==> src/rtl/uart_pkg.sv <==
`default_nettype none
// ============================================================================
//  Module      : uart_pkg
//  Description : Shared types and default constants for the UART receive path.
//                rx_state_e   - receiver FSM state encoding
//                UART_*       - default baud-generator settings
//  Revision    : 1.0 - initial release
// ============================================================================
package uart_pkg;

    localparam int unsigned UART_OVERSAMPLE = 16;
    localparam int unsigned UART_CLK_DIV    = 27;

    typedef enum logic [2:0] {
        RX_IDLE   = 3'd0,
        RX_START  = 3'd1,
        RX_DATA   = 3'd2,
        RX_PARITY = 3'd3,
        RX_STOP   = 3'd4,
        RX_BREAK  = 3'd5
    } rx_state_e;

endpackage
`default_nettype wire

==> src/rtl/uart_rx_fifo.sv <==
`default_nettype none
// ============================================================================
//  Module      : uart_rx_fifo
//  Description : Synchronous FIFO, WIDTH x DEPTH (DEPTH power of 2, >= 2).
//                A push while full is accepted only if a pop happens in the
//                same cycle; a pop while empty is ignored.
//  Ports       : clk, rst      - clock, asynchronous active-high reset
//                push_i/data_i - write request and data
//                pop_i         - read request (advances head)
//                data_o        - head entry
//                full_o/empty_o- occupancy flags
//  Revision    : 1.0 - initial release
// ============================================================================
module uart_rx_fifo #(
    parameter int unsigned WIDTH = 10,
    parameter int unsigned DEPTH = 4
) (
    input  logic             clk,
    input  logic             rst,
    input  logic             push_i,
    input  logic [WIDTH-1:0] data_i,
    input  logic             pop_i,
    output logic [WIDTH-1:0] data_o,
    output logic             full_o,
    output logic             empty_o
);

    localparam int unsigned ADDR_W = (DEPTH > 2) ? $clog2(DEPTH) : 1;

    // Pointers carry one extra wrap bit to tell full from empty.
    logic [ADDR_W:0]  wr_ptr_q;
    logic [ADDR_W:0]  rd_ptr_q;
    logic [WIDTH-1:0] mem_q [DEPTH];
    logic             w_do_push;
    logic             w_do_pop;

    assign empty_o   = (wr_ptr_q == rd_ptr_q);
    assign full_o    = (wr_ptr_q[ADDR_W] != rd_ptr_q[ADDR_W]) &&
                       (wr_ptr_q[ADDR_W-1:0] == rd_ptr_q[ADDR_W-1:0]);
    assign w_do_pop  = pop_i & ~empty_o;
    assign w_do_push = push_i & (~full_o | w_do_pop);
    assign data_o    = mem_q[rd_ptr_q[ADDR_W-1:0]];

    always_ff @(posedge clk or posedge rst) begin
        if (rst) begin
            wr_ptr_q <= '0;
            rd_ptr_q <= '0;
        end else begin
            if (w_do_push) wr_ptr_q <= wr_ptr_q + (ADDR_W+1)'(1);
            if (w_do_pop)  rd_ptr_q <= rd_ptr_q + (ADDR_W+1)'(1);
        end
    end

    // Storage needs no reset: entries are only visible once written.
    always_ff @(posedge clk) begin
        if (w_do_push) mem_q[wr_ptr_q[ADDR_W-1:0]] <= data_i;
    end

endmodule
`default_nettype wire

==> src/rtl/uart_rx_param.sv <==
`default_nettype none
// ============================================================================
//  Module      : uart_rx_param
//  Description : Parametrised UART receiver. Oversampling baud generator with
//                mid-bit sampling, configurable data/parity/stop format,
//                per-character frame/parity flags and a receive FIFO with a
//                valid/ready output handshake.
//  Ports       : clk, rst       - clock, asynchronous active-high reset
//                rx_i           - serial line (idle high, asynchronous)
//                rx_data_o      - head character
//                rx_valid_o     - FIFO non-empty
//                rx_ready_i     - consumer accepts head character
//                frame_err_o    - head character had a low stop bit
//                parity_err_o   - head character failed parity
//                overrun_o      - pulse: completed character dropped (full)
//                busy_o         - receiver not idle
//  Revision    : 1.0 - initial release
// ============================================================================
module uart_rx_param
    import uart_pkg::*;
#(
    parameter int unsigned CLK_DIV    = UART_CLK_DIV,
    parameter int unsigned OVERSAMPLE = UART_OVERSAMPLE,
    parameter int unsigned DATA_BITS  = 8,
    parameter int unsigned PARITY_EN  = 0,
    parameter int unsigned PARITY_ODD = 0,
    parameter int unsigned STOP_BITS  = 1,
    parameter int unsigned FIFO_DEPTH = 4
) (
    input  logic                 clk,
    input  logic                 rst,
    input  logic                 rx_i,
    output logic [DATA_BITS-1:0] rx_data_o,
    output logic                 rx_valid_o,
    input  logic                 rx_ready_i,
    output logic                 frame_err_o,
    output logic                 parity_err_o,
    output logic                 overrun_o,
    output logic                 busy_o
);

    localparam int unsigned DIV_W   = $clog2(CLK_DIV);
    localparam int unsigned TICK_W  = $clog2(OVERSAMPLE);
    localparam int unsigned IDX_W   = $clog2(DATA_BITS);
    localparam int unsigned ENTRY_W = DATA_BITS + 2;

    typedef struct packed {
        logic                 frame_err;
        logic                 parity_err;
        logic [DATA_BITS-1:0] data;
    } rx_entry_t;

    // ------------------------------------------------------------------
    // Input synchroniser (idles high so reset does not look like a start)
    // ------------------------------------------------------------------
    logic sync1_q;
    logic rxs_q;

    always_ff @(posedge clk or posedge rst) begin
        if (rst) begin
            sync1_q <= 1'b1;
            rxs_q   <= 1'b1;
        end else begin
            sync1_q <= rx_i;
            rxs_q   <= sync1_q;
        end
    end

    // ------------------------------------------------------------------
    // FSM and datapath registers
    // ------------------------------------------------------------------
    rx_state_e            state_q,    state_d;
    logic [DIV_W-1:0]     div_cnt_q,  div_cnt_d;
    logic [TICK_W-1:0]    tick_cnt_q, tick_cnt_d;
    logic [IDX_W-1:0]     bit_idx_q,  bit_idx_d;
    logic                 stop_idx_q, stop_idx_d;
    logic [DATA_BITS-1:0] shift_q,    shift_d;
    logic                 frame_err_q, frame_err_d;
    logic                 parity_err_q, parity_err_d;
    logic                 overrun_q;

    logic      w_tick;
    logic      w_bit_end;
    logic      w_last_stop;
    logic      w_push;
    rx_entry_t w_push_entry;
    logic      w_pop;
    logic      w_full;
    logic      w_empty;
    logic [ENTRY_W-1:0] w_fifo_rdata;
    rx_entry_t w_head;

    assign w_tick      = (div_cnt_q == DIV_W'(CLK_DIV - 1));
    assign w_bit_end   = w_tick && (tick_cnt_q == TICK_W'(OVERSAMPLE - 1));
    assign w_last_stop = (STOP_BITS == 1) ? 1'b1 : stop_idx_q;

    // State register
    always_ff @(posedge clk or posedge rst) begin
        if (rst) state_q <= RX_IDLE;
        else     state_q <= state_d;
    end

    // Datapath registers
    always_ff @(posedge clk or posedge rst) begin
        if (rst) begin
            div_cnt_q    <= '0;
            tick_cnt_q   <= '0;
            bit_idx_q    <= '0;
            stop_idx_q   <= 1'b0;
            shift_q      <= '0;
            frame_err_q  <= 1'b0;
            parity_err_q <= 1'b0;
        end else begin
            div_cnt_q    <= div_cnt_d;
            tick_cnt_q   <= tick_cnt_d;
            bit_idx_q    <= bit_idx_d;
            stop_idx_q   <= stop_idx_d;
            shift_q      <= shift_d;
            frame_err_q  <= frame_err_d;
            parity_err_q <= parity_err_d;
        end
    end

    // Next-state logic
    always_comb begin
        state_d      = state_q;
        div_cnt_d    = w_tick ? '0 : div_cnt_q + DIV_W'(1);
        tick_cnt_d   = tick_cnt_q;
        bit_idx_d    = bit_idx_q;
        stop_idx_d   = stop_idx_q;
        shift_d      = shift_q;
        frame_err_d  = frame_err_q;
        parity_err_d = parity_err_q;

        // Within a bit, count ticks; the bit-end tick wraps to 0.
        if (w_tick && state_q != RX_IDLE && state_q != RX_BREAK) begin
            tick_cnt_d = w_bit_end ? '0 : tick_cnt_q + TICK_W'(1);
        end

        case (state_q)
            RX_IDLE: begin
                if (!rxs_q) begin
                    // Re-phase the divider to the start edge so that the
                    // half-bit count lands on the centre of the start bit.
                    state_d    = RX_START;
                    div_cnt_d  = '0;
                    tick_cnt_d = '0;
                end
            end
            RX_START: begin
                if (w_tick && tick_cnt_q == TICK_W'(OVERSAMPLE/2 - 1)) begin
                    tick_cnt_d = '0;
                    if (!rxs_q) begin
                        state_d      = RX_DATA;
                        bit_idx_d    = '0;
                        frame_err_d  = 1'b0;
                        parity_err_d = 1'b0;
                    end else begin
                        state_d = RX_IDLE;
                    end
                end
            end
            RX_DATA: begin
                if (w_bit_end) begin
                    shift_d[bit_idx_q] = rxs_q;
                    if (bit_idx_q == IDX_W'(DATA_BITS - 1)) begin
                        state_d    = (PARITY_EN != 0) ? RX_PARITY : RX_STOP;
                        stop_idx_d = 1'b0;
                    end else begin
                        bit_idx_d = bit_idx_q + IDX_W'(1);
                    end
                end
            end
            RX_PARITY: begin
                if (w_bit_end) begin
                    parity_err_d = ((^shift_q) ^ rxs_q) != 1'(PARITY_ODD);
                    state_d      = RX_STOP;
                    stop_idx_d   = 1'b0;
                end
            end
            RX_STOP: begin
                if (w_bit_end) begin
                    if (!rxs_q) frame_err_d = 1'b1;
                    if (w_last_stop) state_d = rxs_q ? RX_IDLE : RX_BREAK;
                    else             stop_idx_d = 1'b1;
                end
            end
            RX_BREAK: begin
                if (rxs_q) state_d = RX_IDLE;
            end
            default: state_d = RX_IDLE;
        endcase
    end

    // Output logic: the push carries the final stop sample directly so the
    // character enters the FIFO on the same edge that samples it.
    always_comb begin
        busy_o                  = (state_q != RX_IDLE);
        w_push                  = (state_q == RX_STOP) && w_bit_end && w_last_stop;
        w_push_entry.frame_err  = frame_err_q | ~rxs_q;
        w_push_entry.parity_err = parity_err_q;
        w_push_entry.data       = shift_q;
    end

    // ------------------------------------------------------------------
    // Receive FIFO and handshake
    // ------------------------------------------------------------------
    assign w_pop = ~w_empty & rx_ready_i;

    uart_rx_fifo #(
        .WIDTH (ENTRY_W),
        .DEPTH (FIFO_DEPTH)
    ) u_fifo (
        .clk     (clk),
        .rst     (rst),
        .push_i  (w_push),
        .data_i  (w_push_entry),
        .pop_i   (w_pop),
        .data_o  (w_fifo_rdata),
        .full_o  (w_full),
        .empty_o (w_empty)
    );

    always_ff @(posedge clk or posedge rst) begin
        if (rst) overrun_q <= 1'b0;
        else     overrun_q <= w_push & w_full & ~w_pop;
    end

    assign w_head       = w_fifo_rdata;
    assign rx_valid_o   = ~w_empty;
    // Outputs read as zero while the FIFO holds nothing.
    assign rx_data_o    = w_empty ? '0   : w_head.data;
    assign frame_err_o  = w_empty ? 1'b0 : w_head.frame_err;
    assign parity_err_o = w_empty ? 1'b0 : w_head.parity_err;
    assign overrun_o    = overrun_q;

endmodule
`default_nettype wire

==> config.mk <==
export PLATFORM = ihp-sg13g2
export DESIGN_NAME = uart_rx_param
export DESIGN_NICKNAME = d
export VERILOG_FILES = /design/src/rtl/uart_pkg.sv /design/src/rtl/uart_rx_fifo.sv /design/src/rtl/uart_rx_param.sv
export SDC_FILE = /design/constraint.sdc
export NUM_CORES = 1
export LEC_CHECK = 0
export BUFFER_PORTS_ARGS = -buffer_cell sg13g2_buf_2
export CAP_MARGIN = 20
export CORE_MARGIN = 25
export CORE_UTILIZATION = 59
export DETAILED_ROUTE_END_ITERATION = 8
export GPL_TIMING_DRIVEN = 0
export PLACE_DENSITY = 0.82
export SLEW_MARGIN = 20
export SYNTH_ARGS = -nofsm -noshare
export SYNTH_HDL_FRONTEND = slang
export SYNTH_SLANG_ARGS = --single-unit
==> constraint.sdc <==
create_clock -name clk -period 1.6 [get_ports clk]
set_clock_uncertainty 0.05 [all_clocks]
set_input_delay 0.16 -clock clk [delete_from_list [all_inputs] [get_ports clk]]
set_output_delay 0.16 -clock clk [all_outputs]
set_load 0.01 [all_outputs]
==> results of run 1 <==
==> worst max-delay path, cell delays in order, from the launching register on <==
cell	delay, ns
dfrbpq_1	0.21
nand2_1	0.18
nor4_2	0.22
buf_2	0.13
and3_1	0.14
nand3_1	0.11
buf_4	0.11
buf_2	0.09
mux2_1	0.15
==> cell families after synthesis <==
| kind of cell | count (synthesis) | share of synthesized area (%) |
|---|---|---|
| AND/OR/NAND/NOR | 96 | 13.3 |
| flip-flops | 74 | 56.0 |
| multiplexers | 54 | 18.2 |
| XOR/XNOR | 26 | 5.83 |
| buffers and inverters | 25 | 3.03 |
| AO/OA/AOI/OAI | 24 | 3.47 |
| other | 1 | 0.112 |
==> layout make-up <==
type                            instances  area, um^2
Clock inverter                          6        32.7
Multi-Input combinational cell        200        2670
Fill cell                             446        2950
Buffer                                 14         132
Tie cell                               40         290
Inverter                                8        43.5
Timing Repair Buffer                   47         486
Sequential cell                        74        3630
Clock buffer                           17         392
==> synthesized netlist by cell type <==
cell type and number:
or2_1 3, nand2b_1 6, nor4_2 1, or4_1 1
nand3b_1 1, nand4_1 7, nor2_1 17, or3_1 2
nor3_1 5, xor2_1 6, nand3_1 10, nand2_1 19
inv_1 8, a22oi_1 2, mux4_1 10, a21o_1 1
tiehi 1, dfrbpq_1 74, nor4_1 3, nor2b_1 5
o21ai_1 18, mux2_1 44, buf_2 3, and2_1 13
buf_4 1, a21oi_1 3, and3_1 3, buf_8 1
buf_1 12, xnor2_1 20
==> flip-flops by register name, indices dropped and copies added, names as in the netlist, 3 cells and up <==
name             cells
div_cnt_q            5
u_fifo.mem_q        40
u_fifo.wr_ptr_q      3
bit_idx_q            3
shift_q              8
tick_cnt_q           4
u_fifo.rd_ptr_q      3
state_q              3
==> final timing paths <==
path	end	cells after the start
max in group asynchronous	overrun_o	4
setup / recovery	u_fifo.mem_q[3][1]	8
hold reg to reg	rxs_q	0
setup reg to reg	u_fifo.mem_q[3][1]	8
hold / removal	rxs_q	0
min in group asynchronous	shift_q[4]	3
==> power by group <==
| group | internal, mW | switching, mW | total [mW] |
|---|---|---|---|
| clock | 0.764 | 0.489 | 1.25 |
| combinational | 0.0963 | 0.139 | 0.235 |
| sequential | 2.62 | 0.0455 | 2.66 |
| total | 3.48 | 0.673 | 4.15 |
==> routing by layer <==
layer / up-vias / wire length [um]
Metal1: 1287 / -
Metal2: 1114 / 5770
Metal3: 60 / 4200
Metal4: 0 / 347
Metal5: - / 0
==> repair_timing <==
item	in CTS	in global routing
hold endpoints to repair	4	0
setup buffers	6	3
resized for setup	15	18
endpoints found under the setup margin	49	52
hold buffers	2	0
pin swaps	2	3
==> per-stage QoR <==
stage / setup TNS (ns) / total power [mW] / instance area [um^2]
after global placement: -0.180 / 2.87 / 6900
final: 0 / 4.15 / 7680
after detailed placement: -7.98 / 2.90 / 7050
after floorplan: 0 / 2.84 / 6760
after CTS: 0 / 4.16 / 7580
after global routing: -0.00546 / 4.29 / 7680
==> results.py, run 1 <==
metrics = {
    "place": {
        "gp_congestion": 0.480,
        "place_ws_ns": -0.314,
        "post-place-cells": 375,
        "dp_hpwl_um": 7640,
        "place.port_buffers": 16,
    },
    "layout": {
        "nNetsFinal": 406,
        "fin_cells": 406,
        "drive_gt1_share_pct": 15.0,
        "antenna_cells": 0,
        "final_common_cell": "dfrbpq_1",
        "postLayoutCoreUtil_pct": 72.2,
        "most-common-layout-cells": "dfrbpq_1, mux2_1, tiehi, buf_2, buf_1",
        "flow.area_growth_from_synthesis_pct": 18.6,
    },
    "pwr": {
        "ir_worst_vdd_mv": 7.97,
        "p_leak_nw": 236,
        "p_per_area_nw_per_um2": 540,
    },
    "global_routing": {
        "grt_util_metal4_pct": 0.191,
        "antenna_found_initial": 0,
        "grt_max_degree": 17,
        "grt_pass1_vias": 2546,
        "grt_busiest_layer": "Metal2",
        "track_usage_pct": 6.28,
        "metal3_usage_pct": 8.91,
        "grt_first_pass_wirelength_um": 16600,
        "grt.overflow.total": 0,
        "grt_util_metal2_pct": 17.0,
    },
    "yosys": {
        "synth_seq_cells": 74,
        "yosys-top-cells-area": "dfrbpq_1, mux2_1, mux4_1",
        "synth_cell_types": 30,
        "yosysTopAreaCell": "dfrbpq_1",
        "yosysWarnings": 1,
        "syn_inst": 300,
        "synthesis.area_um2": 6470,
        "synth.avg_cell_area_um2": 21.6,
        "synth_top_area_share_pct": 56.0,
        "seq_area_frac_synth_pct": 56.0,
    },
    "route": {
        "viasPerCell": 6.06,
        "drt_pass1_iterations": 4,
        "wirelength_um": 10300,
        "remaining_drc_errors": 0,
        "wire_per_inst_um": 25.4,
        "postRouteAntennaNets": 0,
        "vias": 2461,
        "drt_iter0_drc": 157,
    },
    "floorplan": {
        "nWellTaps": 0,
        "coreArea_um2": 10600,
        "rows": 27,
        "die_y_um": 155,
        "die_width_um": 155,
        "die_area_um2": 23900,
        "start_util_pct": 60.9,
        "io_pins": 17,
    },
    "timing": {
        "hold_violations": 0,
        "timing.slew.headroom_pct": 86.7,
        "worst_pin_slew_ns": 0.333,
        "setup_ws_ns": 0.0852,
        "drv_fanout": 1,
        "finalSetupViolCount": 0,
        "fin_crit_ns": 1.51,
        "timing.fmax_mhz": 660,
        "slew_viol_final": 0,
        "fin_crit_sh_pct": 94.7,
        "hold_ws_ns": 0.144,
    },
    "clock_tree": {
        "cts_buffers": 17,
        "cts_htree_levels": 4,
        "cts.sinks": 74,
        "clk_pin_slew_worst_paths_ns": 0.03,
        "clock_path_buffers": 2,
        "cts_root_buf": "buf_4",
        "cts_tree": "built",
        "clk_latency_ns": 0.33,
    },
    "critical_path": {
        "critPathLaunchType": "flop",
        "crit_required_ns": 1.76,
        "path_max_fanout": 5,
        "cp-end-kind": "flop",
        "r2r-start": "div_cnt_q[1]",
        "reg2reg_slack_ns": 0.09,
        "crit_type": "reg2reg",
        "crit_start": "div_cnt_q[1]",
        "critical_path_arrival_ns": 1.68,
    },
    "worst_hold_path": {
        "hold_path.class": "reg2reg",
        "hp-start": "sync1_q",
    },
    "status": {
        "status": "finished with violations",
        "violations": "max-fanout violations",
    },
    "run": {
        "maxCapViolCount": 0,
    },
}
(Power assumes the default switching activity.)
==> inputs of run 2 (changes only) <==
--- a/config.mk
+++ b/config.mk
@@ -8,10 +8,10 @@
 export BUFFER_PORTS_ARGS = -buffer_cell sg13g2_buf_2
 export CAP_MARGIN = 20
 export CORE_MARGIN = 25
-export CORE_UTILIZATION = 59
+export CORE_UTILIZATION = 40
 export DETAILED_ROUTE_END_ITERATION = 8
 export GPL_TIMING_DRIVEN = 0
-export PLACE_DENSITY = 0.82
+export PLACE_DENSITY = 0.65
 export SLEW_MARGIN = 20
 export SYNTH_ARGS = -nofsm -noshare
 export SYNTH_HDL_FRONTEND = slang
==> results.py, run 2 (synthesis gave the netlist of run 1 again) <==
metrics = {
    "clock_tree": {
        "cts.sinks": 74,
        "cts_tree": "built",
        "cts_htree_levels": 4,
        "clk_pin_slew_worst_paths_ns": 0.03,
        "cts_buffers": 17,
        "clk_latency_ns": 0.33,
        "clock_path_buffers": 2,
        "cts_root_buf": "buf_4",
    },
    "route": {
        "postRouteAntennaNets": 0,
        "remaining_drc_errors": 0,
        "drt_pass1_iterations": 4,
        "viasPerCell": 5.93,
        "wirelength_um": 10600,
        "vias": 2431,
        "drt_iter0_drc": 139,
        "wire_per_inst_um": 25.8,
    },
    "floorplan": {
        "die_width_um": 177,
        "start_util_pct": 41.0,
        "nWellTaps": 0,
        "coreArea_um2": 15800,
        "die_area_um2": 31400,
        "die_y_um": 177,
        "rows": 33,
        "io_pins": 17,
    },
    "timing": {
        "hold_violations": 0,
        "fin_crit_sh_pct": 94.8,
        "slew_viol_final": 0,
        "drv_fanout": 1,
        "worst_pin_slew_ns": 0.326,
        "fin_crit_ns": 1.52,
        "timing.slew.headroom_pct": 87.0,
        "rsz0062_at_grt": "yes",
        "timing.fmax_mhz": 659,
        "setup_ws_ns": 0.0828,
        "finalSetupViolCount": 0,
    },
    "critical_path": {
        "critPathLaunchType": "flop",
        "critical_path_arrival_ns": 1.68,
        "path_max_fanout": 8,
        "crit_type": "reg2reg",
        "crit_required_ns": 1.76,
        "cp-end-kind": "flop",
    },
    "global_routing": {
        "grt_pass1_vias": 2596,
        "grt_max_degree": 17,
        "grt.overflow.total": 0,
        "track_usage_pct": 4.82,
        "antenna_found_initial": 0,
        "grt_first_pass_wirelength_um": 16700,
    },
    "layout": {
        "flow.area_growth_from_synthesis_pct": 19.6,
        "fillers": 901,
        "postLayoutCoreUtil_pct": 49.0,
        "largest_reg_flops": 40,
        "drive_gt1_share_pct": 14.1,
        "most-common-layout-cells": "dfrbpq_1, mux2_1, tiehi, buf_1, buf_2",
        "nNetsFinal": 410,
        "antenna_cells": 0,
        "final_common_cell": "dfrbpq_1",
    },
    "pwr": {
        "p_per_area_nw_per_um2": 534,
        "p_leak_nw": 546,
        "ir_worst_vdd_mv": 6.95,
    },
    "place": {
        "gp_congestion": 0.480,
        "place.port_buffers": 16,
        "dp_hpwl_um": 7720,
        "place_ws_ns": -0.277,
    },
    "worst_hold_path": {
        "hold_path.class": "reg2reg",
    },
    "status": {
        "violations": "max-fanout violations",
        "status": "finished with violations",
    },
    "run": {
        "maxCapViolCount": 0,
    },
}
run 2: cell types whose count changed in the layout (fill, tap and decap cells not counted), sizes merged:
cell  before  now
buf       76   80
run 2: worst max-delay path, cell delays in order, from the launching register on:
cell	delay [ns]
dfrbpq_1	0.19
buf_8	0.08
nand4_1	0.17
nor4_2	0.18
buf_1	0.12
nand4_1	0.14
nor2_1	0.09
buf_4	0.13
buf_16	0.09
mux2_1	0.16
run 2: cell type report:
type | instances | area, um^2 | share of cell area [%]
buffer | 15 | 147 | 1.90
clock buffer | 17 | 392 | 5.06
clock inverter | 6 | 32.7 | 0.422
inverter | 8 | 43.5 | 0.563
multi-input combinational | 200 | 2670 | 34.5
sequential | 74 | 3630 | 46.9
tie | 40 | 290 | 3.75
timing repair buffer | 50 | 537 | 6.94
run 2: per-stage QoR:
stage                     cells  setup TNS [ns]  area, um^2  total power [mW]  hold WS (ns)
after detailed placement    374           -7.42        7040              2.89         0.135
after global placement      355          -0.956        6900              2.88         0.134
final                       410               0        7740              4.14         0.144
after CTS                   403               0        7580              4.16         0.144
after floorplan             339               0        6760              2.84         0.134
after global routing        410          -0.175        7740              4.30         0.156
run 2: power by group:
group          total [mW]  switching, mW  internal [mW]
registers            2.65         0.0399           2.61
clock network        1.26          0.499          0.764
logic               0.220          0.127         0.0926
total                4.14          0.666           3.47
run 2: path summary, 6_finish.rpt:
| check | startpoint | endpoint | slack, ns | cells past startpoint |
|---|---|---|---|---|
| max in group asynchronous | rst | bit_idx_q[2] | 1.01 | 4 |
| min reg2reg | sync1_q | rxs_q | 0.14 | 0 |
| max reg2reg | tick_cnt_q[3] | u_fifo.mem_q[1][8] | 0.08 | 9 |
| min | sync1_q | rxs_q | 0.14 | 0 |
| max | tick_cnt_q[3] | u_fifo.mem_q[1][8] | 0.08 | 9 |
| min in group asynchronous | rst | shift_q[6] | 0.19 | 3 |
run 2: routing by layer:
metal,vias up,GRT usage (%),routed length [um]
Metal2,1099,12.2,5880
Metal4,0,0,183
Metal1,1296,-,-
Metal3,36,7.60,4530
Metal5,-,0,0
run 2: repair_timing:
action	4_1_cts	5_1_grt
hold endpoints to repair	4	0
setup buffers	6	7
hold buffers	2	0
pin swaps	2	5
endpoints found under the setup margin	41	48
gates resized for setup	17	13
